--- src/rtl/mem_port_arbiter.sv ---
// Two-requester arbiter for the single BRAM data port.
// Requester 0 has priority; requester 1 is boosted after MAX_WAIT denials.
module mem_port_arbiter #(
  parameter  int ADDR_W   = 16,
  parameter  int NB_COL   = 4,
  parameter  int COL_W    = 8,
  parameter  int MAX_WAIT = 4,
  localparam int DATA_W   = NB_COL * COL_W
) (
  input  logic              clk_i,
  input  logic              rst_i,
  input  logic              m0_req_i,
  input  logic [ADDR_W-1:0] m0_addr_i,
  input  logic [NB_COL-1:0] m0_we_i,
  input  logic [DATA_W-1:0] m0_wdata_i,
  output logic              m0_gnt_o,
  output logic              m0_rvalid_o,
  output logic [DATA_W-1:0] m0_rdata_o,
  input  logic              m1_req_i,
  input  logic [ADDR_W-1:0] m1_addr_i,
  input  logic [NB_COL-1:0] m1_we_i,
  input  logic [DATA_W-1:0] m1_wdata_i,
  output logic              m1_gnt_o,
  output logic              m1_rvalid_o,
  output logic [DATA_W-1:0] m1_rdata_o,
  output logic              mem_en_o,
  output logic [ADDR_W-1:0] mem_addr_o,
  output logic [NB_COL-1:0] mem_we_o,
  output logic [DATA_W-1:0] mem_din_o,
  input  logic [DATA_W-1:0] mem_dout_i
);

  localparam logic [7:0] MaxW = 8'(MAX_WAIT);

  logic [7:0] wait_q, wait_d;
  logic       own_vld_q, own_vld_d;
  logic       own_id_q, own_id_d;
  logic       boost, gnt0, gnt1;

  always_comb begin
    boost = (wait_q == MaxW);
    gnt0  = 1'b0;
    gnt1  = 1'b0;
    if (!rst_i) begin
      priority case (1'b1)
        boost && m1_req_i: gnt1 = 1'b1;
        m0_req_i:          gnt0 = 1'b1;
        m1_req_i:          gnt1 = 1'b1;
        default: ;
      endcase
    end
  end

  assign m0_gnt_o = gnt0;
  assign m1_gnt_o = gnt1;

  // Idle cycles leave address/data on m0 fields; only en/we matter.
  always_comb begin
    mem_en_o   = gnt0 | gnt1;
    mem_addr_o = gnt1 ? m1_addr_i  : m0_addr_i;
    mem_din_o  = gnt1 ? m1_wdata_i : m0_wdata_i;
    mem_we_o   = '0;
    if (gnt1)      mem_we_o = m1_we_i;
    else if (gnt0) mem_we_o = m0_we_i;
  end

  always_comb begin
    wait_d = wait_q;
    if (!m1_req_i || gnt1) wait_d = '0;
    else if (wait_q != MaxW) wait_d = wait_q + 8'd1;
  end

  always_comb begin
    own_vld_d = gnt0 | gnt1;
    own_id_d  = gnt1;
  end

  always_ff @(posedge clk_i) begin
    if (rst_i) begin
      wait_q    <= '0;
      own_vld_q <= 1'b0;
      own_id_q  <= 1'b0;
    end else begin
      wait_q    <= wait_d;
      own_vld_q <= own_vld_d;
      own_id_q  <= own_id_d;
    end
  end

  // A reset arriving with a response in flight suppresses that response.
  assign m0_rvalid_o = own_vld_q & ~own_id_q & ~rst_i;
  assign m1_rvalid_o = own_vld_q &  own_id_q & ~rst_i;
  assign m0_rdata_o  = mem_dout_i;
  assign m1_rdata_o  = mem_dout_i;

endmodule

--- config.mk ---
export PLATFORM = asap7
export DESIGN_NAME = mem_port_arbiter
export DESIGN_NICKNAME = d
export VERILOG_FILES = /design/src/rtl/mem_port_arbiter.sv
export SDC_FILE = /design/constraint.sdc
export NUM_CORES = 1
export LEC_CHECK = 0
export BUFFER_PORTS_ARGS = -buffer_cell BUFx2_ASAP7_75t_R
export CAP_MARGIN = 25
export CORE_MARGIN = 1.5
export CORE_UTILIZATION = 34
export CORNER = TC
export DETAILED_ROUTE_END_ITERATION = 8
export PLACE_DENSITY = 0.83
export SLEW_MARGIN = 20
export SYNTH_ARGS = -nofsm -noshare
export SYNTH_HDL_FRONTEND = slang
export SYNTH_SLANG_ARGS = --single-unit
--- constraint.sdc ---
# times in ps, capacitances in fF
create_clock -name clk_i -period 330 [get_ports clk_i]
set_input_delay 16.5 -clock clk_i [delete_from_list [all_inputs] [get_ports clk_i]]
set_output_delay 16.5 -clock clk_i [all_outputs]
set_load 0.5 [all_outputs]
### After elaboration in Yosys (flattened, before gate mapping)

Cells that the tools add are included.

* memory bits (writable): 0
* flip-flop bits (word level): 10
* memories kept: 0
* memory bits (read-only): 0
* logic and storage cells: 28
* input port bits: 140
* bits in latches: 0

* eq/ne operators: 2
* reduce and logical (&&, ||, !) cells: 4
* $lt $le $gt $ge: 0
* shift-type cells: 0
* add/sub/neg operators: 1
* muxes and demuxes: 11
* div/mod/pow operators: 0
* $mul: 0
* bitwise gates (word level): 7

Operator list (count)
* $mux 32: 1
* $mux 16: 1
* $add 8x1->8 const B: 1
* $eq 8x3->1 const B: 1
* $mux 4: 2
* $ne 8x3->1 const B: 1
* $mux 1: 7
* $and 1x1->1: 4
* $not 1->1: 2
* $reduce_or 2->1: 1
* $logic_and 1x1->1: 1
* $logic_not 1->1: 1
* $logic_or 1x1->1: 1
* $or 1x1->1: 1

### Logic depth before layout (Yosys ltp)

Gate-level depths: netlist of the first run.

* word-level depth: 6
* depth in mapped cells: 7
* depth with buffers taken out: 4

### Least setup slack after synthesis of the first run

Ideal clock, no wire load.

* path type: reg2out
* start: register wait_q[1]
* end: output mem_din_o[23]
* setup slack: 62.1 ps
* data required time: 313.5 ps
* data arrival time: 251.4 ps
* cell stages (with the launch flop): 7
* cell sequence: DFFHQNx1 AND4x1 AND5x2 BUFx6f OAI21x1 BUFx6f AO21x2

* word-level cells in the longest chain between the ends: 5

RTL lines
* from (decl): RTL line 35 `logic [7:0] wait_q, wait_d;`
* from (signal assigned): RTL line 84 `wait_q <= wait_d;`
* $eq 8x3->1: RTL line 41 `boost = (wait_q == MaxW);`
* $logic_and 1x1->1: RTL line 46 `boost && m1_req_i: gnt1 = 1'b1;`
* $mux 1: RTL line 45 `priority case (1'b1)`
* $mux 1: RTL line 44 `if (!rst_i) begin`
* $mux 32: RTL line 61 `mem_din_o = gnt1 ? m1_wdata_i : m0_wdata_i;`
* to (decl): RTL line 29 `output logic [DATA_W-1:0] mem_din_o,`

No other way between the ends.

### Worst setup path after layout of the first run

* start: register wait_q[5]
* end: output mem_din_o[28]

Same word-level chain as after synthesis.

==> flow_summary.json, run 1 <==
{
  "cts_buffer_depth": 2,
  "vias": 2714,
  "max_freq_ghz": 3.135,
  "cts_tree": "done",
  "crit_type": "register to output pin",
  "r2r_slack_ps": 87,
  "finalCritPeriodShare": 0.9667,
  "io_pins": 261,
  "holdBufCountCts": 0,
  "timing.slew.headroom": 0.5339,
  "place_congestion": 0.5699,
  "seq_area_frac_synth": 0.1176,
  "drtIter0Drc": 64,
  "critPathCaptureType": "output pin",
  "maxSlewViolCount": 0,
  "p_per_area_mw_per_mm2": 4102,
  "syn-cell-area_sq_um": 24.80,
  "wire_per_inst_um": 2.256,
  "ys_types": 19,
  "tns_ps": 0,
  "drc_errors": 0,
  "via_per_inst": 6.888,
  "avgSynthCellArea_sq_um": 0.1033,
  "fin_nets": 473,
  "hold_violations": 0,
  "wl_m2_um": 297,
  "skew_ps": 2.183,
  "hpwl_um": 741.2,
  "m3_wirelength_um": 344,
  "outcome": "finished, final reports clean",
  "synth_compound_area_frac": 0.4644,
  "vdd_drop_max_mv": 1.042,
  "synthTopCellsByArea": "BUFx2, OA211x2, AO21x2, DFFHQNx1, BUFx6f",
  "dieArea_sq_um": 133.2,
  "synth_cells": 240,
  "clock_latency_ps": 40,
  "p_leak_nw": 31.84,
  "drive_gt1_frac": 0.8735,
  "dr.max_layer_used": "M6",
  "synth_nets": 380,
  "synth-seq-cells": 10,
  "ys.warnings.count": 1,
  "hold_ws_ps": 4.047,
  "clk_pin_slew_worst_paths_ps": 21,
  "drt_wl_total_um": 889,
  "grt_setup_unrepaired": "false",
  "synthSimpleGateAreaFrac": 0.1205,
  "setup_viol": 0,
  "first_pass_iters": 4,
  "diodes": 0,
  "io_buffers": 164,
  "die_h_um": 11.54,
  "synth-xor-area-share": 0.01293,
  "yosysTopAreaCell": "BUFx2",
  "wl_m4_um": 114,
  "synthAdderAreaFrac": 0,
  "cp_max_fo": 30,
  "worstMarginPinSlew_ps": 149.1,
  "grt_max_degree": 55,
  "maxCapViolCount": 0,
  "arrival_ps": 303,
  "critPathRequiredTime_ps": 314,
  "area_growth_pct": 33.57,
  "nFillCells": 395,
  "hp-class": "primary input to register",
  "cts_buffers": 3,
  "clock-sinks": 10,
  "synth_comb_area_leader": "compound AO/OA/AOI/OAI gates",
  "start_util": 0.3495,
  "h-tree-depth": 1,
  "cts_root_buf": "BUFx2",
  "grt_first_pass_wirelength_mm": 1.296,
  "grt_use_total": 0.07380,
  "core_area_sq_um": 70.96,
  "placementRows": 31,
  "synth_top_area_share": 0.2293,
  "cp-start-kind": "register",
  "die_w_um": 11.54,
  "grt_pass1_vias": 2524,
  "grt-ovfl-total": 0,
  "antenna_left": 0,
  "final.min_clock_period_ps": 319.0
}
state kept, by name, indices dropped and copies added (netlist names):
| register | count |
|---|---|
| own_id_q | 1 |
| wait_q | 8 |
| own_vld_q | 1 |
area by class of cell:
class / instances / area [sq um] / area share
inverters: 8 / 0.3499 / 0.01056
clock buffers: 4 / 0.3353 / 0.01012
flip-flops and latches: 10 / 2.916 / 0.08803
multi-input cells: 137 / 14.83 / 0.4476
repair buffers: 173 / 12.89 / 0.3891
well taps: 62 / 1.808 / 0.05458
cell families after synthesis:
group | after synthesis
XOR/XNOR | 2
AO/OA/AOI/OAI | 104
buffers and inverters | 93
flip-flops | 10
AND/OR/NAND/NOR | 31
worst paths after layout:
| path | startpoint | endpoint | depth (start not counted) |
|---|---|---|---|
| setup / recovery | wait_q[5] | mem_din_o[28] | 6 |
| setup reg to reg | wait_q[0] | wait_q[7] | 5 |
| hold / removal | m1_req_i | own_vld_q | 2 |
| hold reg to reg | wait_q[5] | wait_q[5] | 2 |
cells in the final DEF (no fill, tap or decap), drive strengths merged:
master | synthesis | layout
OR2 | 2 | 2
DFFHQN | 10 | 10
AND4 | 1 | 1
AO33 | 4 | 4
XOR2 | 1 | 1
OA211 | 48 | 48
BUF | 85 | 177
XNOR2 | 1 | 1
OR5 | 2 | 2
OR3 | 3 | 3
INV | 8 | 8
AND2 | 6 | 6
OAI21 | 2 | 2
NAND2 | 9 | 9
OA21 | 2 | 2
AND5 | 1 | 1
AO21 | 48 | 48
AND3 | 7 | 7
worst max-delay path, cell delays in order (launching register included):
cell	delay, ps
DFFHQNx1	63
AND4x1	36
AND5x2	48
BUFx4f	36
OA211x2	37
AO21x2	17
BUFx2	17
routing by layer:
layer / GRT usage / vias to the layer above
M7: 0 / -
M6: 0.01403 / 0
M5: 0.05399 / 40
M4: 0.03388 / 155
M3: 0.1299 / 244
M2: 0.1396 / 1280
M1: - / 995
where the power goes:
group	switching, mW	internal [mW]
registers	0.000289	0.0362
logic	0.0234	0.0482
clock network	0.0129	0.0148
Yosys cell counts:
| master | count |
|---|---|
| BUFx2 | 78 |
| AO21x2 | 48 |
| OA211x2 | 48 |
| DFFHQNx1 | 10 |
| NAND2x1 | 9 |
| INVx1 | 8 |
| AND3x1 | 7 |
| BUFx6f | 7 |
| AND2x2 | 6 |
| AO33x2 | 4 |
| OR3x1 | 3 |
| OA21x2 | 2 |
| OAI21x1 | 2 |
| OR2x2 | 2 |
| OR5x1 | 2 |
| AND4x1 | 1 |
| AND5x2 | 1 |
| XNOR2x2 | 1 |
| XOR2x2 | 1 |
metrics by stage:
step	power (mW)	instances	util	setup WS, ps	area [sq um]
6_report	0.1359	394	0.4668	10.99	33.13
5_1_grt	0.1406	394	0.4668	1.834	33.13
4_1_cts	0.1370	392	0.4644	1.770	32.95
3_5_place_dp	0.1100	388	0.4584	43.25	32.53
3_3_place_gp	0.1093	388	0.4584	45.16	32.53
2_1_floorplan	0.08362	240	-	62.06	24.80
repair_timing:
item | 4_1_cts | 5_1_grt
setup endpoints to repair | 30 | 48
resized for setup | 3 | 0
setup buffers | 0 | 2
(Power assumes the default switching activity.)
==> inputs of run 2 (changes only) <==
BUFFER_PORTS_ARGS = not set   (was -buffer_cell BUFx2_ASAP7_75t_R)
CORE_UTILIZATION = 64   (was 34)
DONT_BUFFER_PORTS = 1   (was not set)
PLACE_DENSITY = 0.82   (was 0.83)
==> run 2 against run 1 <==
Net effect:
- critical path type unchanged
- combinational power is 52% lower
- worst setup slack better by 0.91 ps
- wire length is 16% lower
- register-to-register slack worse by 14 ps
- first-iteration DRC count is 30% lower
- cell count is 45% lower
- largest cell class unchanged
- clock skew is 0.25 ps higher
- via count is 23% lower
- design area is 37% lower
==> flow_summary.json, run 2 (synthesis results as in run 1) <==
{
  "swShare": 0.2780,
  "wire_per_inst_um": 3.456,
  "first_pass_iters": 4,
  "finalCritPeriodShare": 0.9639,
  "maxSlewViolCount": 0,
  "die_h_um": 9.225,
  "die_w_um": 9.225,
  "fin_nets": 312,
  "grt_use_total": 0.09585,
  "start_util": 0.6724,
  "clk_pin_slew_worst_paths_ps": 20,
  "critPathRequiredTime_ps": 314,
  "setup_viol": 0,
  "cts_buffer_depth": 2,
  "core_area_sq_um": 36.89,
  "power_frac_clock": 0.280,
  "hp-class": "primary input to register",
  "vias": 2102,
  "crit_type": "register to output pin",
  "largest_register_ff_count": 8,
  "nFillCells": 195,
  "vdd_drop_max_mv": 1.416,
  "p_per_area_mw_per_mm2": 4776,
  "drive_gt1_frac": 0.7544,
  "worst_path_largest_cell_delay_ps": 70,
  "p_leak_nw": 20.33,
  "hold_violations": 0,
  "dieArea_sq_um": 85.10,
  "top_register": "wait_q",
  "maxCapViolCount": 0,
  "io_pins": 261,
  "cts_resized": 0,
  "crit_slowest_cell": "DFFHQNx1",
  "place_congestion": 0.5731,
  "h-tree-depth": 1,
  "io_buffers": 0,
  "p_comb_frac": 0.350,
  "drc_errors": 0,
  "cts_tree": "done",
  "via_per_inst": 9.777,
  "drtIter0Drc": 45,
  "grt_setup_unrepaired": "false",
  "path_cells": "AND4x1, AND5x2, BUFx3, NAND2x1, AO33x2",
  "area_growth_pct": -16.46,
  "hpwl_um": 620.4,
  "m3_wirelength_um": 256,
  "placementRows": 22,
  "clock_latency_ps": 40,
  "cts_buffers": 3,
  "final_cell_mix": "OA211x2, AO21x2, DFFHQNx1, NAND2x1, BUFx3",
  "grt_first_pass_wirelength_mm": 1.061,
  "cp-start-kind": "register",
  "max_freq_ghz": 3.144,
  "grt-ovfl-total": 0,
  "grt_pass1_vias": 1828,
  "wl_m4_um": 143,
  "grt_max_degree": 55,
  "drt_wl_total_um": 743,
  "wl_m2_um": 201,
  "diodes": 0,
  "power_frac_seq": 0.370,
  "intPower_uw": 71.42,
  "cp_max_fo": 23,
  "arrival_ps": 302,
  "final.min_clock_period_ps": 318.1,
  "tns_ps": 0,
  "critPathCaptureType": "output pin",
  "timing.slew.headroom": 0.5456,
  "clock-sinks": 10,
  "outcome": "finished, final reports clean",
  "antenna_left": 0,
  "netSwitchingPower_uw": 27.51,
  "skew_ps": 2.432,
  "worstMarginPinSlew_ps": 145.4,
  "hold_ws_ps": 4.759,
  "cts_root_buf": "BUFx2",
  "top_regs": "wait_q x8, own_id_q x1, own_vld_q x1"
}
==> run 2: layer usage <==
| layer | global-route usage | vias up | share of wire |
|---|---|---|---|
| M1 | - | 673 | - |
| M2 | 0.1631 | 964 | 0.27 |
| M3 | 0.1433 | 266 | 0.34 |
| M4 | 0.07558 | 156 | 0.19 |
| M5 | 0.09300 | 39 | 0.17 |
| M6 | 0.01844 | 4 | 0.020 |
| M7 | 0 | - | 0 |
==> run 2: power by group through the flow <==
stage | Sequential (mW) | Combinational (mW) | Clock [mW]
3_3_place_gp | 0.0380 | 0.0339 | 0
4_1_cts | 0.0366 | 0.0351 | 0.0281
5_1_grt | 0.0366 | 0.0365 | 0.0296
2_1_floorplan | 0.0379 | 0.0457 | 0
6_report | 0.0366 | 0.0347 | 0.0277
3_5_place_dp | 0.0380 | 0.0344 | 0
==> run 2: final timing paths <==
path	startpoint	endpoint	slack, ps	cells after the start
worst max-delay path	wait_q[1]	mem_we_o[2]	12	5
worst min register to register	wait_q[6]	wait_q[6]	76	2
worst min-delay path	m0_req_i	wait_q[5]	5	2
worst max register to register	wait_q[1]	wait_q[7]	73	5
==> run 2: critical path: cells and delay by family (launching register included) <==
family / cells / cell delay [ps]
AOI/OAI and AO/OA: 1 / 45
buffers and inverters: 1 / 37
DFF: 1 / 70
and+or+nand+nor: 3 / 105
==> run 2: what timing repair did <==
action                                  4_1_cts  5_1_grt
endpoints found under the setup margin        0        4
setup buffers                                 0        3
hold buffers                                  3        0
endpoints found under the hold margin         1        0
==> run 2: final cells by class <==
cell class,count,area (sq um),area share
Tap cell,44,1.283,0.06193
Sequential cell,10,2.916,0.1407
Inverter,8,0.3499,0.01689
Clock buffer,4,0.3353,0.01619
Timing Repair Buffer,12,1.006,0.04856
Multi-Input combinational cell,137,14.83,0.7157
==> run 2: stage by stage <==
step                std cells  power, mW  setup WS, ps    util  cell area [sq um]
global route              215     0.1026         3.009  0.5617              20.72
CTS                       212    0.09974         7.329  0.5545              20.46
global placement          205    0.07190         59.46  0.5395              19.90
detailed placement        205    0.07239         55.25  0.5395              19.90
finish                    215    0.09895         11.90  0.5617              20.72
floorplan                 240    0.08362         62.06       -              24.80
==> inputs of run 3 (changes only) <==
CELL_PAD_IN_SITES_DETAIL_PLACEMENT = 2   (was not set)
CELL_PAD_IN_SITES_GLOBAL_PLACEMENT = 2   (was not set)
CORE_UTILIZATION = 29   (was 64)
PLACE_DENSITY = not set   (was 0.82)
PLACE_DENSITY_LB_ADDON = 0.1   (was not set)
==> run 3 against run 2 <==
Net effect:
- via count is 7.0% lower
- non-clock buffer count is 2 lower
- design area grew 1.7%
- sequential power about the same
- die area up 76%
- core utilization is 31 points lower
- largest power group unchanged
==> flow_summary.json, run 3 (synthesis results as in run 1) <==
{
  "cts_setup_buffers": 0,
  "hp-class": "primary input to register",
  "total_power_uw": 92.42,
  "vdd_drop_max_mv": 0.9800,
  "cp-start-kind": "register",
  "hold_ws_ps": 7.542,
  "place_area_sq_um": 20.63,
  "h-tree-depth": 1,
  "drt_wl_total_um": 779,
  "top_register": "wait_q",
  "setup_viol": 0,
  "dieArea_sq_um": 150.0,
  "drtIter0Drc": 49,
  "r2r-end": "wait_q[7]",
  "cts_buffer_depth": 2,
  "die_h_um": 12.25,
  "worst_r2r_path_depth": 5,
  "arrival_ps": 301,
  "grt_max_degree": 32,
  "path_cells": "AND4x1, AND5x2, BUFx3, OA211x2, AO21x2",
  "via_per_inst": 8.350,
  "grt-ovfl-total": 0,
  "place_congestion": 0.5350,
  "fin_nets": 310,
  "grt_pass1_vias": 1925,
  "wl_m4_um": 128,
  "placementRows": 33,
  "hpwl_um": 666.8,
  "top_regs": "wait_q x8, own_id_q x1, own_vld_q x1",
  "hold_path_end": "wait_q[6]",
  "io_pins": 261,
  "critPathRequiredTime_ps": 314,
  "cp_num_cells": 5,
  "max_freq_ghz": 3.150,
  "wl_m2_um": 250,
  "r2r_slack_ps": 86,
  "skew_ps": 2.444,
  "io_buffers": 0,
  "worstMarginPinSlew_ps": 115.9,
  "holdPathStages": 2,
  "cts_buffers": 3,
  "diodes": 0,
  "antenna_left": 0,
  "hold_violations": 0,
  "critPathCaptureType": "output pin",
  "critPathBufInv": 1,
  "drive_gt1_frac": 0.7500,
  "path_delay_family": "simple AND/OR/NAND/NOR gates",
  "first_pass_iters": 3,
  "maxCapViolCount": 0,
  "outcome": "finished, final reports clean",
  "fin_area_sq_um": 21.07,
  "clock_latency_ps": 39,
  "timing.slew.headroom": 0.6378,
  "cts_tree": "done",
  "grt_setup_unrepaired": "false",
  "largest_register_ff_count": 8,
  "tns_ps": 0,
  "crit_slowest_cell": "DFFHQNx1",
  "final_cell_mix": "OA211x2, AO21x2, DFFHQNx1, NAND2x1, INVx1",
  "m3_wirelength_um": 267,
  "p_per_area_mw_per_mm2": 4387,
  "maxSlewViolCount": 0,
  "finalCritPeriodShare": 0.9620,
  "crit_type": "register to output pin",
  "worstHoldStart": "m0_req_i",
  "grt_use_total": 0.05550,
  "clk_pin_slew_worst_paths_ps": 20,
  "wire_per_inst_um": 3.329,
  "timing.rr.start": "wait_q[0]",
  "p_leak_nw": 19.70,
  "clock-sinks": 10,
  "final.min_clock_period_ps": 317.5,
  "vias": 1954,
  "core_area_sq_um": 82.27,
  "worst_path_largest_cell_delay_ps": 72,
  "cp_max_fo": 31,
  "nFillCells": 441,
  "drc_errors": 0,
  "die_w_um": 12.25,
  "start_util": 0.3014,
  "cts_root_buf": "BUFx2",
  "grt_first_pass_wirelength_mm": 1.091,
  "area_growth_pct": -15.05
}
run 3: cell count changes in the layout (fill, tap and decap cells not counted):
cell    change
BUFx3       -2
BUFx4f      -1
run 3: area by class of cell:
| class | count | area, sq um | share of cell area |
|---|---|---|---|
| Clock buffer | 3 | 0.2187 | 0.01038 |
| Tap cell | 66 | 1.925 | 0.09135 |
| Multi-Input combinational cell | 137 | 14.83 | 0.7038 |
| Inverter | 8 | 0.3499 | 0.01661 |
| Timing Repair Buffer | 10 | 0.8311 | 0.03945 |
| Sequential cell | 10 | 2.916 | 0.1384 |
run 3: repair_timing:
action,CTS,global route
hold buffers,3,0
gates resized for setup,0,0
endpoints found under the hold margin,1,0
run 3: worst max path at each step:
| stage | start | endpoint | slack (ps) |
|---|---|---|---|
| after detailed placement | wait_q[1] | mem_addr_o[2] | 57 |
| after CTS | wait_q[1] | mem_addr_o[0] | 11 |
| final | wait_q[5] | mem_addr_o[1] | 13 |
| after global routing | wait_q[1] | mem_addr_o[2] | 0.9 |
| after floorplan | wait_q[1] | mem_din_o[23] | 62 |
| after global placement | wait_q[1] | mem_addr_o[0] | 60 |
run 3: metrics by stage:
step	cells	util	worst slack [ps]
global placement	228	0.2508	60.17
global route	234	0.2561	0.9097
finish	234	0.2561	12.55
CTS	234	0.2561	10.82
detailed placement	228	0.2508	57.17
floorplan	240	-	62.06
run 3: metal layers:
metal	track usage	part of all wire
M7	0	0
M6	0.009631	0.013
M5	0.04299	0.16
M4	0.03803	0.16
M3	0.08840	0.34
M2	0.1032	0.32
run 3: worst register-to-register path, stage delays in order, from the launching register on:
cell	delay, ps
DFFHQNx1	56
BUFx3	29
OR5x1	62
OR3x1	39
XNOR2x2	30
AND2x2	19
run 3: where the power goes:
part	internal, mW	switching (mW)	total (mW)	leakage [nW]
clock	0.00938	0.0117	0.0211	0.205
sequential	0.0363	0.000371	0.0367	2.21
combinational	0.0205	0.0142	0.0347	17.3
